==> src/rtl/regfile_sb.sv <==
// regfile_sb: multi-read-port integer register file with a per-register busy
// scoreboard, write-to-read bypass, hardwired-zero entry 0 and a sequential
// clear engine that zeroes the array one entry per cycle without a reset.
//
// Ports:
//   clk_i, rst_i         clock (rising edge), asynchronous active-low reset
//   rd_wr_i/addr/data    writeback port
//   rs_addr_i            NR packed read addresses (port k at [k*address +: address])
//   rs_data_o            NR packed read data (port k at [k*n +: n])
//   rs_busy_o            per-port unresolved-operand flag
//   iss_vld_i/iss_addr_i issue request claiming a destination register
//   stall_o              issue must be held this cycle
//   clr_i                start clearing the array
//   clr_busy_o           clear engine active
//   clr_done_o           high during the cycle that writes the last entry
module regfile_sb #(
  parameter int unsigned n       = 32,
  parameter int unsigned address = 5,
  parameter int unsigned m       = 32,
  parameter int unsigned NR      = 2
) (
  input  logic                    clk_i,
  input  logic                    rst_i,
  input  logic                    rd_wr_i,
  input  logic [address-1:0]      rd_addr_i,
  input  logic [n-1:0]            rd_data_i,
  input  logic [NR*address-1:0]   rs_addr_i,
  output logic [NR*n-1:0]         rs_data_o,
  output logic [NR-1:0]           rs_busy_o,
  input  logic                    iss_vld_i,
  input  logic [address-1:0]      iss_addr_i,
  output logic                    stall_o,
  input  logic                    clr_i,
  output logic                    clr_busy_o,
  output logic                    clr_done_o
);

  typedef enum logic [0:0] {StIdle, StClear} state_e;

  localparam logic [address-1:0] LastAddr = address'(m - 1);

  state_e             state_q, state_d;
  logic [address-1:0] cnt_q, cnt_d;
  logic [n-1:0]       mem_q [m];
  logic [m-1:0]       busy_q;

  logic clearing;
  logic clr_start;
  logic wr_en;
  logic iss_ok;
  logic waw;

  assign clearing  = (state_q == StClear);
  assign clr_start = !clearing && clr_i;
  assign wr_en     = !clearing && rd_wr_i && (rd_addr_i != '0);
  assign iss_ok    = !clearing && iss_vld_i && !stall_o && (iss_addr_i != '0);

  // Read ports: entry 0 is hardwired zero; bypass only outside CLEAR.
  for (genvar k = 0; k < NR; k++) begin : g_rd
    logic [address-1:0] a;
    logic               hit;
    assign a   = rs_addr_i[k*address +: address];
    assign hit = rd_wr_i && (rd_addr_i == a);
    assign rs_data_o[k*n +: n] = (a == '0)          ? '0        :
                                 (hit && !clearing) ? rd_data_i : mem_q[a];
    assign rs_busy_o[k] = busy_q[a] && !hit && (a != '0) && !clearing;
  end

  // A writeback landing on the issue target this cycle resolves the WAW hazard.
  assign waw = iss_vld_i && (iss_addr_i != '0) && busy_q[iss_addr_i] &&
               !(rd_wr_i && (rd_addr_i == iss_addr_i));

  assign stall_o    = clearing || (|rs_busy_o) || waw;
  assign clr_busy_o = clearing;
  assign clr_done_o = clearing && (cnt_q == LastAddr);

  always_comb begin
    state_d = state_q;
    cnt_d   = cnt_q;
    unique case (state_q)
      StIdle: begin
        if (clr_i) begin
          state_d = StClear;
          cnt_d   = address'(1);
        end
      end
      StClear: begin
        cnt_d = cnt_q + address'(1);
        if (cnt_q == LastAddr) begin
          state_d = StIdle;
        end
      end
      default: state_d = StIdle;
    endcase
  end

  always_ff @(posedge clk_i or negedge rst_i) begin
    if (!rst_i) begin
      state_q <= StIdle;
      cnt_q   <= '0;
    end else begin
      state_q <= state_d;
      cnt_q   <= cnt_d;
    end
  end

  always_ff @(posedge clk_i or negedge rst_i) begin
    if (!rst_i) begin
      for (int unsigned i = 0; i < m; i++) begin
        mem_q[i] <= '0;
      end
    end else if (clearing) begin
      mem_q[cnt_q] <= '0;
    end else if (wr_en) begin
      mem_q[rd_addr_i] <= rd_data_i;
    end
  end

  // Issue set is ordered after the writeback clear so the set wins on a tie.
  always_ff @(posedge clk_i or negedge rst_i) begin
    if (!rst_i) begin
      busy_q <= '0;
    end else if (clr_start) begin
      busy_q <= '0;
    end else if (!clearing) begin
      if (wr_en) begin
        busy_q[rd_addr_i] <= 1'b0;
      end
      if (iss_ok) begin
        busy_q[iss_addr_i] <= 1'b1;
      end
    end
  end

endmodule

==> config.mk <==
export PLATFORM = ihp-sg13g2
export DESIGN_NAME = regfile_sb
export DESIGN_NICKNAME = d
export VERILOG_FILES = /design/src/rtl/regfile_sb.sv
export SDC_FILE = /design/constraint.sdc
export NUM_CORES = 2
export LEC_CHECK = 0
export BUFFER_PORTS_ARGS = -buffer_cell sg13g2_buf_2
export CORE_MARGIN = 20
export CORE_UTILIZATION = 60
export CTS_BUF_LIST = sg13g2_buf_8
export CTS_CLUSTER_SIZE = 6
export DETAILED_ROUTE_END_ITERATION = 16
export MAX_ROUTING_LAYER = Metal4
export PLACE_DENSITY = 0.79
export RECOVER_POWER = 25
export SYNTH_ARGS = -nofsm -noshare
export SYNTH_HDL_FRONTEND = slang
export SYNTH_SLANG_ARGS = --single-unit
==> constraint.sdc <==
create_clock -name clk_i -period 4.7 [get_ports clk_i]
set_input_delay 0.94 -clock clk_i [delete_from_list [all_inputs] [get_ports clk_i]]
set_output_delay 0.94 -clock clk_i [all_outputs]
set_load 0.01 [all_outputs]
==> ihp-sg13g2_excerpts/config.mk <==
# From ihp-sg13g2/config.mk (excerpt)
# A value set with ?= is a default, which the design's own settings replace.
export DONT_USE_CELLS += \
sg13g2_lgcp_1 \
sg13g2_sighold \
sg13g2_slgcp_1 \
sg13g2_dfrbp_2
export MIN_ROUTING_LAYER    ?= Metal2
export MAX_ROUTING_LAYER    ?= Metal5
==> ihp-sg13g2_excerpts/tech.lef <==
# From ihp-sg13g2/lef/sg13g2_tech.lef (excerpt)
LAYER Metal1
  TYPE ROUTING ;
  DIRECTION HORIZONTAL ;
  PITCH 0.42 ;
  WIDTH 0.16 ;
END Metal1
LAYER Metal2
  TYPE ROUTING ;
  DIRECTION VERTICAL ;
  PITCH 0.48 ;
  WIDTH 0.20 ;
END Metal2
LAYER Metal3
  TYPE ROUTING ;
  DIRECTION HORIZONTAL ;
  PITCH 0.42 ;
  WIDTH 0.20 ;
END Metal3
LAYER Metal4
  TYPE ROUTING ;
  DIRECTION VERTICAL ;
  PITCH 0.48 ;
  WIDTH 0.20 ;
END Metal4
LAYER Metal5
  TYPE ROUTING ;
  DIRECTION HORIZONTAL ;
  PITCH 0.42 ;
  WIDTH 0.20 ;
END Metal5
# From ihp-sg13g2/lef/sg13g2_stdcell.lef (excerpt)
SITE CoreSite
  CLASS CORE ;
  SIZE 0.48 BY 3.78 ;
END CoreSite
==> ihp-sg13g2_excerpts/setRC.tcl <==
# From ihp-sg13g2/setRC.tcl (excerpt)
# kohm/um and pF/um, for estimates until the routed wires are extracted.
set_layer_rc -layer Metal2 -resistance 2.53519E-03 -capacitance 1.69121E-04
set_layer_rc -layer Metal3 -resistance 1.54329E-03 -capacitance 1.82832E-04
set_layer_rc -layer Metal4 -resistance 6.31424E-04 -capacitance 1.66454E-04
set_layer_rc -layer Metal5 -resistance 6.84051E-04 -capacitance 8.57431E-05
set_wire_rc -signal -resistance 2.07259E-03 -capacitance 1.73072E-04
set_wire_rc -clock -resistance 2.48603E-03 -capacitance 1.44812E-04
==> ihp-sg13g2_excerpts/cells.lib <==
/* An excerpt, not the whole library; the values are those that the flow read. It holds, for a
   selection of cell families, the type with the most total area after synthesis. Some cells of the
   worst setup path after synthesis are included. Some of that path's arcs have their delay table,
   with only the index points near the path's slews and loads. Of an arc's conditions, only those
   that set its delay on the path are kept. Further tables are examples, with their first few index
   points only. Other cells, attributes and tables are omitted. */
/* ihp-sg13g2/lib/sg13g2_stdcell_typ_1p20V_25C.lib */
library (sg13g2_stdcell_typ_1p20V_25C) {
  delay_model : table_lookup;
  capacitive_load_unit (1,pf);
  leakage_power_unit : "1pW";
  time_unit : "1ns";
  voltage_unit : "1V";
  nom_temperature : 25;
  nom_voltage : 1.2;
  operating_conditions (sg13g2_stdcell_typ_1p20V_25C) {
    process : 1;
    temperature : 25;
    voltage : 1.2;
  }
  lu_table_template (TIMING_DELAY_7x7ds1) {
    variable_1 : input_net_transition;
    variable_2 : total_output_net_capacitance;
  }
  power_lut_template (passive_POWER_7x1ds1) {
    variable_1 : input_transition_time;
  }
  cell (sg13g2_a22oi_1) {
    area : 10.8486;
    pin (Y) {
      direction : "output";
      function : "!((A1*A2)+(B1*B2))";
      max_capacitance : 0.3;
      timing () {
        related_pin : "B1";
        timing_sense : negative_unate;
        timing_type : combinational;
        when : "(A1 * !A2)";
        cell_rise (TIMING_DELAY_7x7ds1) {
          index_1 ("0.0186, 0.0966, 0.174");
          index_2 ("0.001, 0.0234, 0.039");
          values ( \
            "0.0570122, 0.189285, 0.279486", \
            "0.0875936, 0.225227, 0.315707", \
            "0.108453, 0.259634, 0.350844" \
          );
        }
      }
    }
    pin (A1) {
      direction : "input";
      capacitance : 0.00310361;
    }
    pin (A2) {
      direction : "input";
      capacitance : 0.00309569;
    }
    pin (B1) {
      direction : "input";
      capacitance : 0.00303787;
    }
    pin (B2) {
      direction : "input";
      capacitance : 0.00301539;
    }
  }
  cell (sg13g2_buf_4) {
    area : 14.5152;
    pin (X) {
      direction : "output";
      function : "A";
      max_capacitance : 1.2;
      timing () {
        related_pin : "A";
        timing_sense : positive_unate;
        timing_type : combinational;
        cell_rise (TIMING_DELAY_7x7ds1) {
          index_1 ("0.0186, 0.0966, 0.174");
          index_2 ("0.001, 0.0936, 0.156");
          values ( \
            "0.0708627, 0.146472, 0.190494", \
            "0.112562, 0.189354, 0.233147", \
            "0.142069, 0.221334, 0.264958" \
          );
        }
      }
    }
    pin (A) {
      direction : "input";
      capacitance : 0.00370215;
    }
  }
  cell (sg13g2_buf_8) {
    area : 23.5872;
    pin (X) {
      direction : "output";
      function : "A";
      max_capacitance : 2.4;
      timing () {
        related_pin : "A";
        timing_sense : positive_unate;
        timing_type : combinational;
        cell_rise (TIMING_DELAY_7x7ds1) {
          index_1 ("0.0186, 0.0966");
          index_2 ("0.001, 0.1872, 0.312");
          values ( \
            "0.0558704, 0.128711, 0.172578", \
            "0.0936785, 0.167695, 0.211413" \
          );
        }
      }
    }
    pin (A) {
      direction : "input";
      capacitance : 0.00856578;
    }
  }
  cell (sg13g2_dfrbpq_1) {
    area : 48.9888;
    cell_leakage_power : 510.516;
    pin (Q) {
      direction : "output";
      function : "IQ";
      max_capacitance : 0.3;
    }
    pin (CLK) {
      direction : "input";
      capacitance : 0.00276968;
      internal_power () {
        rise_power (passive_POWER_7x1ds1) {
          index_1 ("0.0186, 0.0966");
          values ( \
            "0.0110468, 0.0106605" \
          );
        }
      }
    }
    pin (D) {
      direction : "input";
      capacitance : 0.00141962;
    }
    pin (RESET_B) {
      direction : "input";
      capacitance : 0.00508666;
    }
    ff (IQ,IQN) {
      clear : "RESET_B'";
      clocked_on : "CLK";
      next_state : "D";
    }
  }
  cell (sg13g2_mux2_1) {
    area : 18.144;
    pin (X) {
      direction : "output";
      function : "(!S*A0)+(S*A1)";
      max_capacitance : 0.3;
      timing () {
        related_pin : "S";
        timing_sense : negative_unate;
        timing_type : combinational;
        when : "(A0 * !A1)";
        cell_fall (TIMING_DELAY_7x7ds1) {
          index_1 ("0.0186, 0.0966");
          index_2 ("0.001, 0.0234, 0.039");
          values ( \
            "0.138607, 0.204684, 0.240811", \
            "0.171992, 0.237997, 0.274246" \
          );
        }
      }
    }
    pin (A0) {
      direction : "input";
      capacitance : 0.00278055;
    }
    pin (A1) {
      direction : "input";
      capacitance : 0.00288461;
    }
    pin (S) {
      direction : "input";
      capacitance : 0.00505031;
    }
  }
  cell (sg13g2_mux4_1) {
    area : 38.1024;
    cell_leakage_power : 464.975;
    pin (X) {
      direction : "output";
      function : "(A0*(!S0*!S1))+(A1*(S0*!S1))+(A2*(!S0*S1))+(A3*(S0*S1))";
      max_capacitance : 0.3;
    }
    pin (A0) {
      direction : "input";
      capacitance : 0.0027824;
    }
    pin (A1) {
      direction : "input";
      capacitance : 0.00275974;
    }
    pin (A2) {
      direction : "input";
      capacitance : 0.00278105;
    }
    pin (A3) {
      direction : "input";
      capacitance : 0.00284281;
    }
    pin (S0) {
      direction : "input";
      capacitance : 0.00824878;
    }
    pin (S1) {
      direction : "input";
      capacitance : 0.00501805;
    }
  }
  cell (sg13g2_nand4_1) {
    area : 10.8864;
    pin (Y) {
      direction : "output";
      function : "!(A*B*C*D)";
      max_capacitance : 0.3;
      timing () {
        related_pin : "C";
        timing_sense : negative_unate;
        timing_type : combinational;
        cell_fall (TIMING_DELAY_7x7ds1) {
          index_1 ("0.0186, 0.0966, 0.174");
          index_2 ("0.001, 0.0234, 0.039");
          values ( \
            "0.0791897, 0.257114, 0.379621", \
            "0.10484, 0.287102, 0.410026", \
            "0.122763, 0.31317, 0.436788" \
          );
        }
      }
    }
    pin (A) {
      direction : "input";
      capacitance : 0.00287103;
    }
    pin (B) {
      direction : "input";
      capacitance : 0.00301034;
    }
    pin (C) {
      direction : "input";
      capacitance : 0.00302907;
    }
    pin (D) {
      direction : "input";
      capacitance : 0.00299934;
    }
  }
  cell (sg13g2_o21ai_1) {
    area : 9.072;
    cell_leakage_power : 126.64;
    pin (Y) {
      direction : "output";
      function : "!((A1+A2)*B1)";
      max_capacitance : 0.3;
      timing () {
        related_pin : "A2";
        timing_sense : negative_unate;
        timing_type : combinational;
        cell_fall (TIMING_DELAY_7x7ds1) {
          index_1 ("0.0186, 0.0966");
          index_2 ("0.001, 0.0234");
          values ( \
            "0.0393224, 0.133673", \
            "0.0625656, 0.168741" \
          );
        }
      }
      timing () {
        related_pin : "B1";
        timing_sense : negative_unate;
        timing_type : combinational;
        when : "(!A1 * A2)";
        cell_rise (TIMING_DELAY_7x7ds1) {
          index_1 ("0.0186, 0.0966");
          index_2 ("0.001, 0.0234");
          values ( \
            "0.0262113, 0.103863", \
            "0.049992, 0.147256" \
          );
        }
      }
    }
    pin (A1) {
      direction : "input";
      capacitance : 0.00337155;
    }
    pin (A2) {
      direction : "input";
      capacitance : 0.0033406;
    }
    pin (B1) {
      direction : "input";
      capacitance : 0.00320963;
    }
  }
}
Cells and area after synthesis, for the excerpt's cell types
{ "synth_cell_usage": {"columns": ["cell", "n", "total_area_um2"], "rows": [
  ["dfrbpq_1", 1062, 52026.1],
  ["mux4_1", 513, 19546.5],
  ["o21ai_1", 1078, 9779.6],
  ["mux2_1", 186, 3374.8],
  ["buf_4", 223, 3236.9],
  ["buf_8", 58, 1368.1],
  ["a22oi_1", 83, 900.4],
  ["nand4_1", 60, 653.2],
  ["types not in the excerpt (29)", 2208, 17966.2],
  ["all cells", 5471, 108851.8]
]} }

Cell delays on the worst setup path before layout
OpenSTA, ideal clock, no wires.
{ "synth_path_start": {"path_type": "input-to-output", "port_arrival_ns": 0.9400} }
{ "synth_arcs": {"columns": ["cell", "arc", "edge_in_out", "in_slew_ns", "load_cap_pF", "arc_delay_ns", "t_out_ns"], "rows": [
  ["buf_8", "A->X", "rise->rise", 0.0000, 0.0287, 0.0577, 0.9977],
  ["buf_8", "A->X", "rise->rise", 0.0269, 0.0667, 0.0856, 1.0833],
  ["buf_8", "A->X", "rise->rise", 0.0464, 0.0396, 0.0846, 1.1678],
  ["buf_8", "A->X", "rise->rise", 0.0342, 0.0961, 0.1007, 1.2686],
  ["buf_8", "A->X", "rise->rise", 0.0608, 0.0876, 0.1105, 1.3791],
  ["buf_4", "A->X", "rise->rise", 0.0575, 0.0355, 0.1201, 1.4992],
  ["mux2_1", "S->X", "rise->fall", 0.0531, 0.0029, 0.1590, 1.6581],
  ["a22oi_1", "B1->Y", "fall->rise", 0.0353, 0.0031, 0.0763, 1.7344],
  ["nand4_1", "C->Y", "rise->fall", 0.0710, 0.0031, 0.1135, 1.8479],
  ["o21ai_1", "B1->Y", "fall->rise", 0.0898, 0.0035, 0.0587, 1.9066],
  ["o21ai_1", "A2->Y", "rise->fall", 0.0775, 0.0100, 0.0984, 2.0050]
]} }
{ "synth_capture": {"arrival_time_ns": 2.0050, "t_required_ns": 3.7600, "slack_ns": 1.7550} }

==> flow_metrics.env <==
export IMPL_fin_area_mm2=0.115
export IMPL_syn_avg_cell_area_um2=19.9
export IMPL_finalSetupViolations=0
export IMPL_swShare_pct=18.9
export IMPL_die_w_um=466
export IMPL_hold_violations=0
export IMPL_drive_gt1_share_pct=7.30
export IMPL_cts_max_level=5
export IMPL_routed_wl_metal4_mm=28.6
export IMPL_crit_type="in -> out"
export IMPL_max_stage_delay_ns=0.32
export IMPL_antenna_cells=0
export IMPL_io_buffers=125
export IMPL_placementRows=111
export IMPL_critPathLaunchType="primary input"
export IMPL_cp_data_required_time_ns=3.76
export IMPL_synth_flop_cell="dfrbpq_1"
export IMPL_cts_sinks=1062
export IMPL_path_buf_inv=5
export IMPL_tritoncts="built"
export IMPL_synth_area_top_cells="dfrbpq_1, mux4_1, o21ai_1"
export IMPL_path_cells="buf_2, buf_2, buf_2, buf_1, mux4_1, mux2_1, mux2_1, mux2_1, a22oi_1, nor2_1, buf_2"
export IMPL_clock_latency_ns=0.48
export IMPL_grt_usage_pct=21.7
export IMPL_root_buffer="buf_8"
export IMPL_post_cts_resized=0
export IMPL_peakVddDrop_mv=3.76
export IMPL_avgViaCountPerCell=8.25
export IMPL_slowest_stage="mux4_1"
export IMPL_ios=126
export IMPL_max_cap_violations=0
export IMPL_pre_cts_ws_ns=0.460
export IMPL_ys_seq_area_share_pct=47.8
export IMPL_p_int_uw=16900
export IMPL_grt_antenna_before_repair=0
export IMPL_syn_area_mm2=0.109
export IMPL_cts_buffer_depth=4
export IMPL_syn_nets=5528
export IMPL_regArea_mm2=0.0520
export IMPL_drv_slew=0
export IMPL_slew_headroom_pct=56.9
export IMPL_cp_max_fo=8
export IMPL_wl_metal2_mm=131
export IMPL_drt_total_wl_mm=274
export IMPL_synth_distinct_cells=37
export IMPL_wl_per_cell_um=44.8
export IMPL_setup_slack_ns=0.447
export IMPL_post_route_period_util_pct=90.5
export IMPL_grt_start_max_net_pins=17
export IMPL_place_area_mm2=0.109
export IMPL_grt_pass1_wl_mm=396
export IMPL_cts_made_buffers=227
export IMPL_postCtsSetupRepairBufs=0
export IMPL_fanout_violations=1
export IMPL_critPathMostFrequentCell="buf_2"
export IMPL_die_y_um=466
export IMPL_yosysWarnings=1
export IMPL_fin_worst_skew_ns=0.0194
export IMPL_failed_checks="max-fanout violations"
export IMPL_drtAntennaViolNets=0
export IMPL_grt_overflow=0
export IMPL_fmax_ghz=0.235
export IMPL_powerDensity_mw_per_mm2=182
export IMPL_synth_cells=5471
export IMPL_vias=50500
export IMPL_status="complete, but fails checks"
export IMPL_min_delay_path_class="reg -> reg"
export IMPL_grt_pass1_vias=47500
export IMPL_multiInputGateArea_mm2=0.0487
export IMPL_taps=0
export IMPL_gp_congestion=0.693
export IMPL_synth_area_leader_cell="dfrbpq_1"
export IMPL_clkTransAtPathRegs_ns=0.03
export IMPL_clkPwrFrac_pct=30.5
export IMPL_fin_setup_tns_ns=0
export IMPL_arrival_ns=3.31
export IMPL_finalNetCount=6168
export IMPL_die_area_mm2=0.217
export IMPL_ctsHoldBuffers=0
export IMPL_r2r_setup_slack_ns=1.96
export IMPL_wl_metal3_mm=115
export IMPL_synth_top_cell_area_share_pct=47.8
export IMPL_power_leakage_uw=4.73
export IMPL_end_kind="output pin"
export IMPL_dp_final_hpwl_mm=213
export IMPL_area_delta_synth_final_pct=5.54
export IMPL_synth_seq_cells=1062
export IMPL_drt_first_iter_violations=5087
export IMPL_dr_pass1_iters=7
export IMPL_fin_crit_ns=4.25
export IMPL_initial_core_util_pct=60.9
export IMPL_final_fill_count=8091
export IMPL_netSwitchingPower_uw=3940
export IMPL_crit_family="buffers and inverters"
export IMPL_rsz0062_at_grt="false"
export IMPL_drcViolationCount=0
export IMPL_combinationalPowerShare_pct=9.9
export IMPL_power_total_uw=20900
export IMPL_coreArea_mm2=0.179
export IMPL_seq_power_share_pct=59.6
export IMPL_tightest_slew_ns=1.08
-- metal layers --
metal   up-vias  share of wire (%)  GRT usage, %
Metal5        -                  0             -
Metal4        0                 10          1.50
Metal3     3415                 42          23.3
Metal2    24800                 48          39.9
Metal1    22300                  -             -
-- sequential cells by signal (all words and copies together), names as in the netlist --
signal and flops:
busy_q 32, mem_q 1024, cnt_q 5, clr_busy_o 1
-- worst paths after layout --
kind,startpoint,end,depth (start not counted)
worst min-delay path,mem_q[1008],mem_q[1008],1
max in group asynchronous,rst_i,mem_q[949],7
worst max register to register,clr_busy_o,mem_q[910],10
worst max-delay path,rs_addr_i[1],rs_data_o[13],11
min in group asynchronous,rst_i,mem_q[105],2
worst min register to register,mem_q[1008],mem_q[1008],1
-- synth_stat cells, drive strengths merged (60+ instances only) --
| cell | number |
|---|---|
| a21oi | 196 |
| nand2 | 1178 |
| mux2 | 186 |
| mux4 | 513 |
| nor2 | 63 |
| a22oi | 83 |
| nand3 | 75 |
| o21ai | 1078 |
| nor2b | 136 |
| nand4 | 60 |
| buf | 680 |
| dfrbpq | 1062 |
-- worst reg2reg max path: cells and delay by family (launching register included) --
kind                   cells  stage delay (ns)
buffers and inverters      5             1.16
AND/OR/NAND/NOR            3             0.37
AO/OA/AOI/OAI              2             0.76
flip-flops                 1             0.30
-- through the flow --
stage | utilization, % | std cells | hold slack (ns)
finish | 64.3 | 6126 | 0.288
global route | 64.3 | 6126 | 0.297
CTS | 64.3 | 6126 | 0.289
detailed placement | 61.1 | 5882 | 0.279
global placement | 61.1 | 5882 | 0.277
floorplan | - | 5471 | 0.266
-- cells by family after synthesis --
| family | Yosys count | share of synthesized area, % |
|---|---|---|
| AND/OR/NAND/NOR | 1604 | 11.5 |
| AO/OA/AOI/OAI | 1393 | 11.9 |
| flip-flops | 1062 | 47.8 |
| multiplexers | 699 | 21.1 |
| buffers and inverters | 697 | 7.50 |
| XOR/XNOR | 16 | 0.213 |
-- power groups by stage --
| stage | Clock, µW | Combinational (µW) | Sequential, µW |
|---|---|---|---|
| floorplan | 0 | 1410 | 12500 |
| global placement | 0 | 1970 | 12500 |
| detailed placement | 0 | 1990 | 12500 |
| CTS | 6240 | 2000 | 12400 |
| global route | 6610 | 2130 | 12400 |
| finish | 6360 | 2060 | 12400 |
-- cell type report --
| class | count | share of cell area (%) |
|---|---|---|
| timing repair buffer | 1091 | 7.31 |
| clock inverter | 3 | 0.0190 |
| clock buffer | 241 | 4.95 |
| sequential | 1062 | 45.3 |
| inverter | 17 | 0.0805 |
| multi-input combinational | 3712 | 42.4 |
-- cells in the final DEF (no fill, tap or decap), drive strengths merged, types with 63 or more instances in the layout --
master / instances
a21oi: 196
a22oi: 83
buf: 1332
dfrbpq: 1062
mux2: 186
mux4: 513
nand2: 1178
nand3: 75
nor2: 63
nor2b: 136
o21ai: 1078
(Power assumes the default switching activity.)
